<file path="src/rtl/seven_seg_pkg.sv">
// Shared types and constants for the multiplexed seven-segment display controller.
// Segment patterns are active-low, bit order a..g = [6:0].
package seven_seg_pkg;

    typedef enum logic {
        BLANK = 1'b0,
        SHOW  = 1'b1
    } scan_state_e;

    localparam logic [6:0] SEG_OFF = 7'b111_1111;
    localparam logic [3:0] AN_OFF  = 4'b1111;

    localparam logic [6:0] SEG_TABLE [10] = '{
        7'b000_0001,  // 0
        7'b100_1111,  // 1
        7'b001_0010,  // 2
        7'b000_0110,  // 3
        7'b100_1100,  // 4
        7'b010_0100,  // 5
        7'b010_0000,  // 6
        7'b000_1111,  // 7
        7'b000_0000,  // 8
        7'b000_0100   // 9
    };

endpackage

</file>
<file path="src/rtl/bcd_to_seven_seg.sv">
// Combinational BCD to active-low seven-segment decoder.
// Non-decimal codes 10..15 decode to a dark digit.
module bcd_to_seven_seg
    import seven_seg_pkg::*;
(
    input  logic [3:0] digit_i,
    output logic [6:0] seg_o
);

    always_comb begin
        seg_o = SEG_OFF;
        if (digit_i <= 4'd9) begin
            seg_o = SEG_TABLE[digit_i];
        end
    end

endmodule

</file>
<file path="src/rtl/seven_seg_scan_ctrl.sv">
// Four-digit time-multiplexed seven-segment controller with blanking gaps
// between digits and frame-aligned data updates so the display never tears.
module seven_seg_scan_ctrl
    import seven_seg_pkg::*;
#(
    parameter int REFRESH_DIV  = 100_000,
    parameter int BLANK_CYCLES = 1_000
) (
    input  logic        clk,
    input  logic        reset,
    input  logic        load,
    input  logic [15:0] data_in,
    input  logic [3:0]  digit_en,
    output logic [6:0]  segments,
    output logic [3:0]  an,
    output logic        frame_done,
    output logic        busy
);

    localparam int MAX_CYCLES = (REFRESH_DIV > BLANK_CYCLES) ? REFRESH_DIV : BLANK_CYCLES;
    localparam int CW         = $clog2(MAX_CYCLES + 1);
    localparam logic [CW-1:0] SHOW_LAST  = CW'(REFRESH_DIV - 1);
    localparam logic [CW-1:0] BLANK_LAST = CW'(BLANK_CYCLES - 1);

    scan_state_e   state_q, state_d;
    logic [1:0]    idx_q, idx_d;
    logic [CW-1:0] cnt_q, cnt_d;
    logic          started_q, started_d;
    logic [15:0]   pendData_q, pendData_d;
    logic [3:0]    pendEn_q, pendEn_d;
    logic [15:0]   actData_q, actData_d;
    logic [3:0]    actEn_q, actEn_d;
    logic          busy_q, busy_d;
    logic [6:0]    seg_q, seg_d;
    logic [3:0]    an_q, an_d;
    logic          frameDone_q, frameDone_d;

    logic          blankEnd;
    logic          frameSwap;
    logic [3:0]    curDigit;
    logic [6:0]    curPattern;

    always_ff @(posedge clk) begin
        if (reset) begin
            state_q     <= BLANK;
            idx_q       <= 2'd0;
            cnt_q       <= '0;
            started_q   <= 1'b0;
            pendData_q  <= 16'h0000;
            pendEn_q    <= 4'b0000;
            actData_q   <= 16'h0000;
            actEn_q     <= 4'b0000;
            busy_q      <= 1'b0;
            seg_q       <= SEG_OFF;
            an_q        <= AN_OFF;
            frameDone_q <= 1'b0;
        end else begin
            state_q     <= state_d;
            idx_q       <= idx_d;
            cnt_q       <= cnt_d;
            started_q   <= started_d;
            pendData_q  <= pendData_d;
            pendEn_q    <= pendEn_d;
            actData_q   <= actData_d;
            actEn_q     <= actEn_d;
            busy_q      <= busy_d;
            seg_q       <= seg_d;
            an_q        <= an_d;
            frameDone_q <= frameDone_d;
        end
    end

    // Slot sequencing; the end of the initial blank is also a swap point so
    // a value loaded right after reset shows up in the very first digit-0 slot.
    always_comb begin
        blankEnd  = (state_q == BLANK) && (cnt_q == BLANK_LAST);
        frameSwap = blankEnd && (idx_q == 2'd0);

        state_d   = state_q;
        idx_d     = idx_q;
        cnt_d     = cnt_q + CW'(1);
        started_d = started_q;

        case (state_q)
            BLANK: begin
                if (blankEnd) begin
                    state_d = SHOW;
                    cnt_d   = '0;
                end
            end
            SHOW: begin
                started_d = 1'b1;
                if (cnt_q == SHOW_LAST) begin
                    state_d = BLANK;
                    cnt_d   = '0;
                    idx_d   = idx_q + 2'd1;
                end
            end
            default: ;
        endcase

        pendData_d = load ? data_in  : pendData_q;
        pendEn_d   = load ? digit_en : pendEn_q;
        actData_d  = actData_q;
        actEn_d    = actEn_q;
        busy_d     = busy_q;
        if (frameSwap) begin
            actData_d = load ? data_in  : pendData_q;
            actEn_d   = load ? digit_en : pendEn_q;
            busy_d    = 1'b0;
        end else if (load) begin
            busy_d = 1'b1;
        end
    end

    assign curDigit = actData_d[{idx_d, 2'b00} +: 4];

    bcd_to_seven_seg u_decoder (
        .digit_i (curDigit),
        .seg_o   (curPattern)
    );

    // Outputs are registered from the next-state values so pins line up with the state.
    always_comb begin
        seg_d = SEG_OFF;
        an_d  = AN_OFF;
        if ((state_d == SHOW) && actEn_d[idx_d]) begin
            seg_d = curPattern;
            an_d  = ~(4'b0001 << idx_d);
        end
        frameDone_d = (state_d == BLANK) && (idx_d == 2'd0) &&
                      (cnt_d == BLANK_LAST) && started_d;
    end

    assign segments   = seg_q;
    assign an         = an_q;
    assign frame_done = frameDone_q;
    assign busy       = busy_q;

endmodule

</file>
<file path="config.mk">
export PLATFORM = asap7
export DESIGN_NAME = seven_seg_scan_ctrl
export DESIGN_NICKNAME = d
export VERILOG_FILES = /design/src/rtl/seven_seg_pkg.sv /design/src/rtl/bcd_to_seven_seg.sv /design/src/rtl/seven_seg_scan_ctrl.sv
export SDC_FILE = /design/constraint.sdc
export NUM_CORES = 1
export LEC_CHECK = 0
export BUFFER_PORTS_ARGS = -buffer_cell BUFx2_ASAP7_75t_R
export CAP_MARGIN = 20
export CELL_PAD_IN_SITES_DETAIL_PLACEMENT = 0
export CELL_PAD_IN_SITES_GLOBAL_PLACEMENT = 1
export CORE_AREA = 1 1 11.8 12
export CORNER = TC
export CTS_CLUSTER_SIZE = 40
export DETAILED_ROUTE_END_ITERATION = 8
export DIE_AREA = 0 0 12.8 13
export PLACE_DENSITY = 0.8
export SLEW_MARGIN = 5
export SYNTH_ARGS = -nofsm -noshare
export SYNTH_HDL_FRONTEND = slang
export SYNTH_HIERARCHICAL = 1
export SYNTH_MINIMUM_KEEP_SIZE = 0
export SYNTH_SLANG_ARGS = --single-unit
</file>
<file path="constraint.sdc">
# times in ps, capacitances in fF
create_clock -name clk -period 660 [get_ports clk]
set_input_delay 132 -clock clk [delete_from_list [all_inputs] [get_ports clk]]
set_output_delay 132 -clock clk [all_outputs]
set_load 0.5 [all_outputs]
</file>
==> results.md, run 1 <==
- Ant diodes: 0
- Register Area: 21.58 µm²
- Hold crit path type: reg2reg
- M2 wire length: between 400 and 500 µm
- Vias/cell: between 6 and 7
- Post-cts gate resize count: 0
- Placed cell area: a little under 60 µm²
- Initial Util: 0.4717
- H-tree depth: 3
- Max-cap violations: 0
- Top Ports: 36
- M3 WL post-DR: ~450 µm
- FF-to-FF setup slack: about 120 ps
- Overflow after GRT: 0
- Area growth, synth to finish: 9.481%
- Cell area after synthesis: roughly 55 µm²
- Endpoint, Worst Hold: started_q
- CTS tree: done
- Slew @ Worst Pin: around 180 ps
- Drt first pass iters: 3
- Final Cell Area: between 50 and 60 µm²
- Final WL: approximately 970 µm
- Netlist cell types: 34
- Vias in the first global route: between 3k and 4k
- Leak: 0.05587 µW
- Total CTS buffers: 9
- Critical Path RT: between 700 and 800 ps
- Global-route wire length before repair: roughly 1600 µm
- Power Dens Cells: about 4100 mW/mm²
- Number of setup buffers added after CTS: 0
- Drt drc: 0
- Fmax achieved: ~1.8 GHz
- Clock Sink Count: 74
- Syn_nets: approximately 440
- Share of the yosys chip area belonging to registers: 0.3941
- R2r endpoint: segments[3]
- Core area: roughly 120 µm²
- WS Path Type: reg2reg
- Root buf cell: BUFx4
- #FFs+latches synth: 74
- Wire length per cell: ~1.9 µm
- Fill cell count: a little over 600
- Gate count of the mapped netlist: roughly 410
- DIE AREA: about 170 µm²
- Worst-path fanout max: 10
- Row cnt: 40
- Hold path depth: 1
- Final Hold Viols: 0
- Launch point of the worst reg-to-reg path: cnt_q[0]
- Warnings, synthesis: 33
- Hold Startpoint: started_q
- Global Route Usage Sum: 0.07493
- Period Utilization, post-route: 0.8239
- Number of DRC markers in iteration 0: a little over 80
- Largest net degree at the start of global routing: 42
- Die Wd: approximately 13 µm
- Final count of pins violating max slew: 0
- CP Capture Type: flip-flop
- DR vias: roughly 3.6k
- M4 routed WL: 62 µm
- DP HPWL: 702.6 µm
- Max VDD drop: approximately 0.0016 V
- Minimum clock period after layout: between 500 and 600 ps
- Setup TNS: 0 ps
- Die span in y: between 10 and 15 µm
- Status: completed
- Final setup fails: 0
- Clock Latency Late Sink: 64 ps
- WP data arrival: between 600 and 700 ps
- Gpl congestion: roughly 0.59
- Cts-stage hold buffer count: 0
- RSZ-0062 raised after global routing: false
- Max transition margin: 0.4496
- Setup crit start kind: flip-flop
- Routed Antenna Nets: 0
- Share of post-route cells with drive strength above 1: 0.3228
- I/O Buffers: 35
- Reg clk slew, reported paths: 22 ps
- Clock buffer depth: 2
- # nets final: around 460
- Footprint of the multi-input gates: ~30 µm²
- Final Skew: 4.630 ps
- Syn avg cell area: around 0.13 µm²
- Worst R2R Path Depth: 11
[synthesized netlist by cell type]
library cell | number | area (µm²)
BUFx6f | 2 | 0.2916
OA31x2 | 5 | 1.094
AO21x2 | 7 | 0.7144
OA211x2 | 4 | 0.4666
AND5x1 | 5 | 0.5832
XNOR2x1 | 1 | 0.1750
NAND3x1 | 2 | 0.3208
OR4x1 | 22 | 2.245
OR3x1 | 12 | 1.050
BUFx2 | 19 | 1.385
NAND2x1 | 25 | 2.187
NAND2x2 | 1 | 0.1458
OA21x2 | 21 | 2.143
INVx1 | 33 | 1.443
XNOR2x2 | 5 | 0.8019
AO21x1 | 25 | 2.187
XOR2x2 | 2 | 0.3208
AO221x2 | 1 | 0.1604
OR2x6 | 1 | 0.1750
OR2x2 | 15 | 1.312
AO22x1 | 4 | 0.5249
AO211x2 | 4 | 0.9331
DFFHQNx1 | 74 | 21.58
OA22x2 | 1 | 0.1458
OAI21x1 | 12 | 1.400
AND3x1 | 31 | 2.712
OR5x1 | 3 | 0.3499
NOR2x1 | 32 | 2.799
AND4x1 | 5 | 0.5103
AO31x2 | 1 | 0.2333
AOI21x1 | 1 | 0.1166
NOR3x1 | 3 | 0.4811
AOI211x1 | 10 | 1.750
AND2x2 | 23 | 2.012
[per-layer routing]
metal  track usage  part of all wire
M3          0.1362              0.46
M7               0                 0
M5         0.02084             0.018
M6               0                 0
M2          0.1867              0.46
M4         0.02369             0.064
[power breakdown]
group,internal (µW),switching [µW]
clock,49.2,46.8
combinational,6.74,7.96
sequential,134,1.51
[layout by cell type, fill, tap and decap left out, types with 2 or more instances in the layout]
master,instances
BUFx10,3
DFFHQNx1,74
XNOR2x2,5
AND4x1,5
OR2x2,15
NOR2x1,32
NAND3x1,2
AND2x2,23
AO21x2,7
AO22x1,4
INVx1,33
AND5x1,5
XOR2x2,2
AOI211x1,10
OAI21x1,12
AND3x1,31
OA31x2,5
AO21x1,25
AO211x2,4
BUFx4,9
OR5x1,3
BUFx2,36
NAND2x1,25
OR4x1,22
OA211x2,4
NOR3x1,3
OR3x1,12
OA21x2,21
[worst max path at each step]
stage                             end  startpoint  slack [ps]
after global routing      segments[3]    cnt_q[0]         104
after global placement    segments[3]        load         118
after detailed placement  segments[3]        load         112
after floorplan           segments[3]    cnt_q[0]         166
after CTS                 segments[3]    cnt_q[0]         118
final                     segments[3]    cnt_q[0]         116
[worst max-delay path, cell delays in order (launching register included)]
cell and delay [ps]:
DFFHQNx1 76, OR5x1 69, OR5x1 67, OR4x1 74, XNOR2x1 49, AO21x1 30, OA31x2 40, OR2x6 32
AO21x1 23, OR3x1 27, OR2x2 23, AO21x2 25
[cells by family after synthesis]
kind of cell	Yosys count	synth area share
xor+xnor	8	0.02370
simple gates	180	0.3084
compound gates	96	0.2168
flops	74	0.3941
buf+inv	54	0.05699
[flip-flops by register name, summed over array words and instances (netlist names)]
signal	flops
an	4
pendEn_q	4
busy	1
segments	7
state_q	1
actData_q	16
pendData_q	16
idx_q	2
frame_done	1
cnt_q	17
actEn_q	4
started_q	1
[stage by stage]
step                hold WS (ps)  setup slack, ps  std cells  total power [µW]    util
floorplan                  49.85            166.4        412             153.2       -
global placement           51.16            118.2        507             156.2  0.5001
detailed placement         52.36            111.8        507             156.3  0.5001
CTS                        52.29            118.2        523             248.3  0.5165
global route               53.97            103.6        523             252.9  0.5165
finish                     51.85            116.2        523             246.8  0.5165
[final cells by class]
cell class / instances / share of cell area
repair buffers: 36 / 0.04403
well taps: 80 / 0.03892
clock buffers: 14 / 0.02870
flip-flops and latches: 74 / 0.3600
inverters: 33 / 0.02408
multi-input cells: 284 / 0.5013
clock inverters: 2 / 0.002919
Power figures use the tool's default switching activity.
==> run 2, diff against run 1 <==
--- a/config.mk
+++ b/config.mk
@@ -5,16 +5,17 @@
 export SDC_FILE = /design/constraint.sdc
 export NUM_CORES = 1
 export LEC_CHECK = 0
+export ABC_AREA = 1
 export BUFFER_PORTS_ARGS = -buffer_cell BUFx2_ASAP7_75t_R
 export CAP_MARGIN = 20
 export CELL_PAD_IN_SITES_DETAIL_PLACEMENT = 0
 export CELL_PAD_IN_SITES_GLOBAL_PLACEMENT = 1
-export CORE_AREA = 1 1 11.8 12
+export CORE_AREA = 1 1 12.6 12.8
 export CORNER = TC
 export CTS_CLUSTER_SIZE = 40
 export DETAILED_ROUTE_END_ITERATION = 8
-export DIE_AREA = 0 0 12.8 13
-export PLACE_DENSITY = 0.8
+export DIE_AREA = 0 0 13.6 13.8
+export PLACE_DENSITY = 0.76
 export SLEW_MARGIN = 5
 export SYNTH_ARGS = -nofsm -noshare
 export SYNTH_HDL_FRONTEND = slang
==> constraint.sdc (replaced) <==
# times in ps, capacitances in fF
create_clock -name clk -period 450 [get_ports clk]
set_input_delay 90 -clock clk [delete_from_list [all_inputs] [get_ports clk]]
set_output_delay 90 -clock clk [all_outputs]
set_load 0.5 [all_outputs]
==> results.md, run 2 <==
- Adder-Cell Fraction of Synth Area: 0
- Max-cap violations: 0
- Final WL: 881 µm
- Worst-path fanout max: 13
- Period Utilization, post-route: 0.9308
- Final Hold Viols: 0
- Die Wd: between 10 and 15 µm
- Setup crit start kind: flip-flop
- Top Ports: 36
- Commonest cells after routing, fill and taps aside: NOR2x1, DFFHQNx1, INVx1
- Clock Sink Count: between 70 and 80
- Root buf cell: BUFx4
- Synth top cells by count: NOR2x1, DFFHQNx1, INVx1
- Xor and xnor area share after synthesis: 0.03423
- Global-route wire length before repair: approximately 1500 µm
- R2r endpoint: segments[0]
- I/O Buffers: 35
- Max VDD drop: 0.001941 V
- CP peak stage delay: a little over 70 ps
- DIE AREA: 187.7 µm²
- Area growth, synth to finish: 10.37%
- Compound-gate portion of the synthesized area: 0.1598
- Vias/cell: around 6
- Gate count of the mapped netlist: 443
- Biggest area consumer among synthesized cells: DFFHQNx1
- Most area-consuming cells after synthesis: DFFHQNx1, NOR2x1, OA21x2, NAND2x1, INVx1
- Status: completed
- Vias in the first global route: approximately 3.2k
- Most common cell after layout, fill and taps aside: NOR2x1
- Wire length per cell: about 1.6 µm
- Overflow after GRT: 0
- Ant diodes: 0
- Total CTS buffers: 9
- Critical Path RT: 499 ps
- Slew @ Worst Pin: ~180 ps
- Number of DRC markers in iteration 0: 58
- Largest family of logic cells by synthesized area: simple AND/OR/NAND/NOR gates
- Top-count cell post-synth: NOR2x1
- Largest net degree at the start of global routing: 43
- Initial Util: 0.4222
- Final Skew: 4.642 ps
- Hold Startpoint: reset
- Worst R2R Path Depth: 16
- FF-to-FF setup slack: around 31 ps
- Reg clk slew, reported paths: approximately 23 ps
- Cell area after synthesis: 56.64 µm²
- Setup TNS: 0 ps
- #FFs+latches synth: between 70 and 80
- Synth async-reset ratio: 0
- Share of the yosys chip area belonging to registers: 0.3810
- Crit-path cells: NOR2x1 -> NAND2x2 -> INVx1 -> NAND2x1 -> NOR2x2 -> AO21x1 -> OA21x2 -> AOI21x1 -> OAI21x1 -> NAND2x1 -> INVx2 -> AOI21x1 -> INVx1 -> OAI21x1 -> INVx1 -> NAND2x2
- Post-Layout Cell Count: between 500 and 600
- Final setup fails: 0
- Critical-path top delay cell: DFFHQNx1
- CTS tree: done
- CP dominant cell by count: INVx1
- Leak: ~0.058 µW
- Row cnt: 43
- RSZ-0062 raised after global routing: false
- Fmax achieved: 2.387 GHz
- Minimum clock period after layout: between 400 and 500 ps
- Power Dens Cells: ~5600 mW/mm²
- Simple-Gate Fraction of Synth Area: 0.3467
- Yosys top cell area share: 0.3810
- Placed cell count: 553
- Launch point of the worst reg-to-reg path: cnt_q[8]
- Netlist cell types: 36
- Syn_nets: approximately 470
- DP HPWL: between 600 and 700 µm
- WP data arrival: 468 ps
- Share of post-route cells with drive strength above 1: 0.3402
- Global Route Usage Sum: 0.06118
- CP top delay family: simple AND/OR/NAND/NOR gates
- CP Capture Type: flip-flop
- Endpoint, Worst Hold: cnt_q[0]
- Die span in y: around 14 µm
- H-tree depth: 3
- Hold path depth: 2
- Largest reg by FF count: cnt_q
- CP bufs+invs: 4
- Top flop regs: cnt_q x17, actData_q x16, pendData_q x16
- WP depth: 16
- DR vias: 3365
- Core area: ~130 µm²
- Largest register FFs: 17
- # nets final: roughly 500
- Hold crit path type: in2reg
- Clock buffer depth: 2
- Pwr Total: 350.9 µW
- Final count of pins violating max slew: 0
- Syn avg cell area: 0.1279 µm²
- Warnings, synthesis: 33
- Clock Latency Late Sink: 64 ps
- Drt drc: 0
- Gpl congestion: just over 0.5
- Routed Antenna Nets: 0
- Synth Flop Type: DFFHQNx1
- Drt first pass iters: 2
- Max transition margin: 0.4500
- WS Path Type: reg2reg
run 2: worst max-delay path by stage:
| stage | from | slack (ps) | end |
|---|---|---|---|
| 2_1_floorplan | cnt_q[6] | 33 | segments[2] |
| 3_3_place_gp | cnt_q[6] | 17 | segments[3] |
| 3_5_place_dp | cnt_q[6] | 9 | segments[3] |
| 4_1_cts | cnt_q[6] | 9 | segments[3] |
| 5_1_grt | cnt_q[8] | 10 | segments[0] |
| 6_report | cnt_q[8] | 31 | segments[0] |
run 2: routing by layer:
layer  track usage  routed length, µm  vias to the layer above
M7               0                  0                        -
M6               0                  0                        0
M5         0.02897                 34                        0
M4         0.02092                 48                       34
M3          0.1126                415                       92
M2          0.1395                383                     1788
M1               -                  -                     1451
run 2: per-stage QoR:
step / instance area (µm²) / util / setup slack, ps / hold WS, ps
floorplan: 56.64 / - / 32.59 / 63.49
global placement: 60.78 / 0.4531 / 17.25 / 64.72
detailed placement: 60.78 / 0.4531 / 9.344 / 65.15
CTS: 62.45 / 0.4654 / 9.282 / 42.30
global route: 62.52 / 0.4660 / 9.834 / 40.01
finish: 62.52 / 0.4660 / 31.14 / 44.56
run 2: logic make-up (layout without fill, tap and decap cells):
family / count (synthesis) / in the layout
AND/OR/NAND/NOR: 195 / 195
AO/OA/AOI/OAI: 86 / 86
buffers and inverters: 76 / 115
XOR/XNOR: 12 / 12
flip-flops: 74 / 74
run 2: area by class of cell:
class | instances | area [µm²]
Clock buffer | 14 | 1.589
Sequential cell | 74 | 21.59
Tap cell | 86 | 2.508
Inverter | 56 | 2.552
Fill cell | 708 | 71.65
Clock inverter | 1 | 0.07290
Multi-Input combinational cell | 293 | 30.69
Timing Repair Buffer | 44 | 3.514
run 2: worst register-to-register path, stage delays in order (launching register included):
cell and delay, ps:
DFFHQNx1 72, NOR2x1 32, NAND2x2 22, INVx1 14, NAND2x1 20, NOR2x2 29, AO21x1 31, OA21x2 20
AOI21x1 15, OAI21x1 15, NAND2x1 37, INVx2 19, AOI21x1 24, INVx1 17, OAI21x1 10, INVx1 14
NAND2x2 13
run 2: where the power goes:
group / switching [µW] / internal [µW]
registers: 1.36 / 197
logic: 13.2 / 10.4
clock network: 65.2 / 63.7
run 2: what timing repair did:
item                       CTS  global route
hold buffers                 0             0
setup endpoints to repair    0             6
gates resized for setup      0             2
setup buffers                0             0
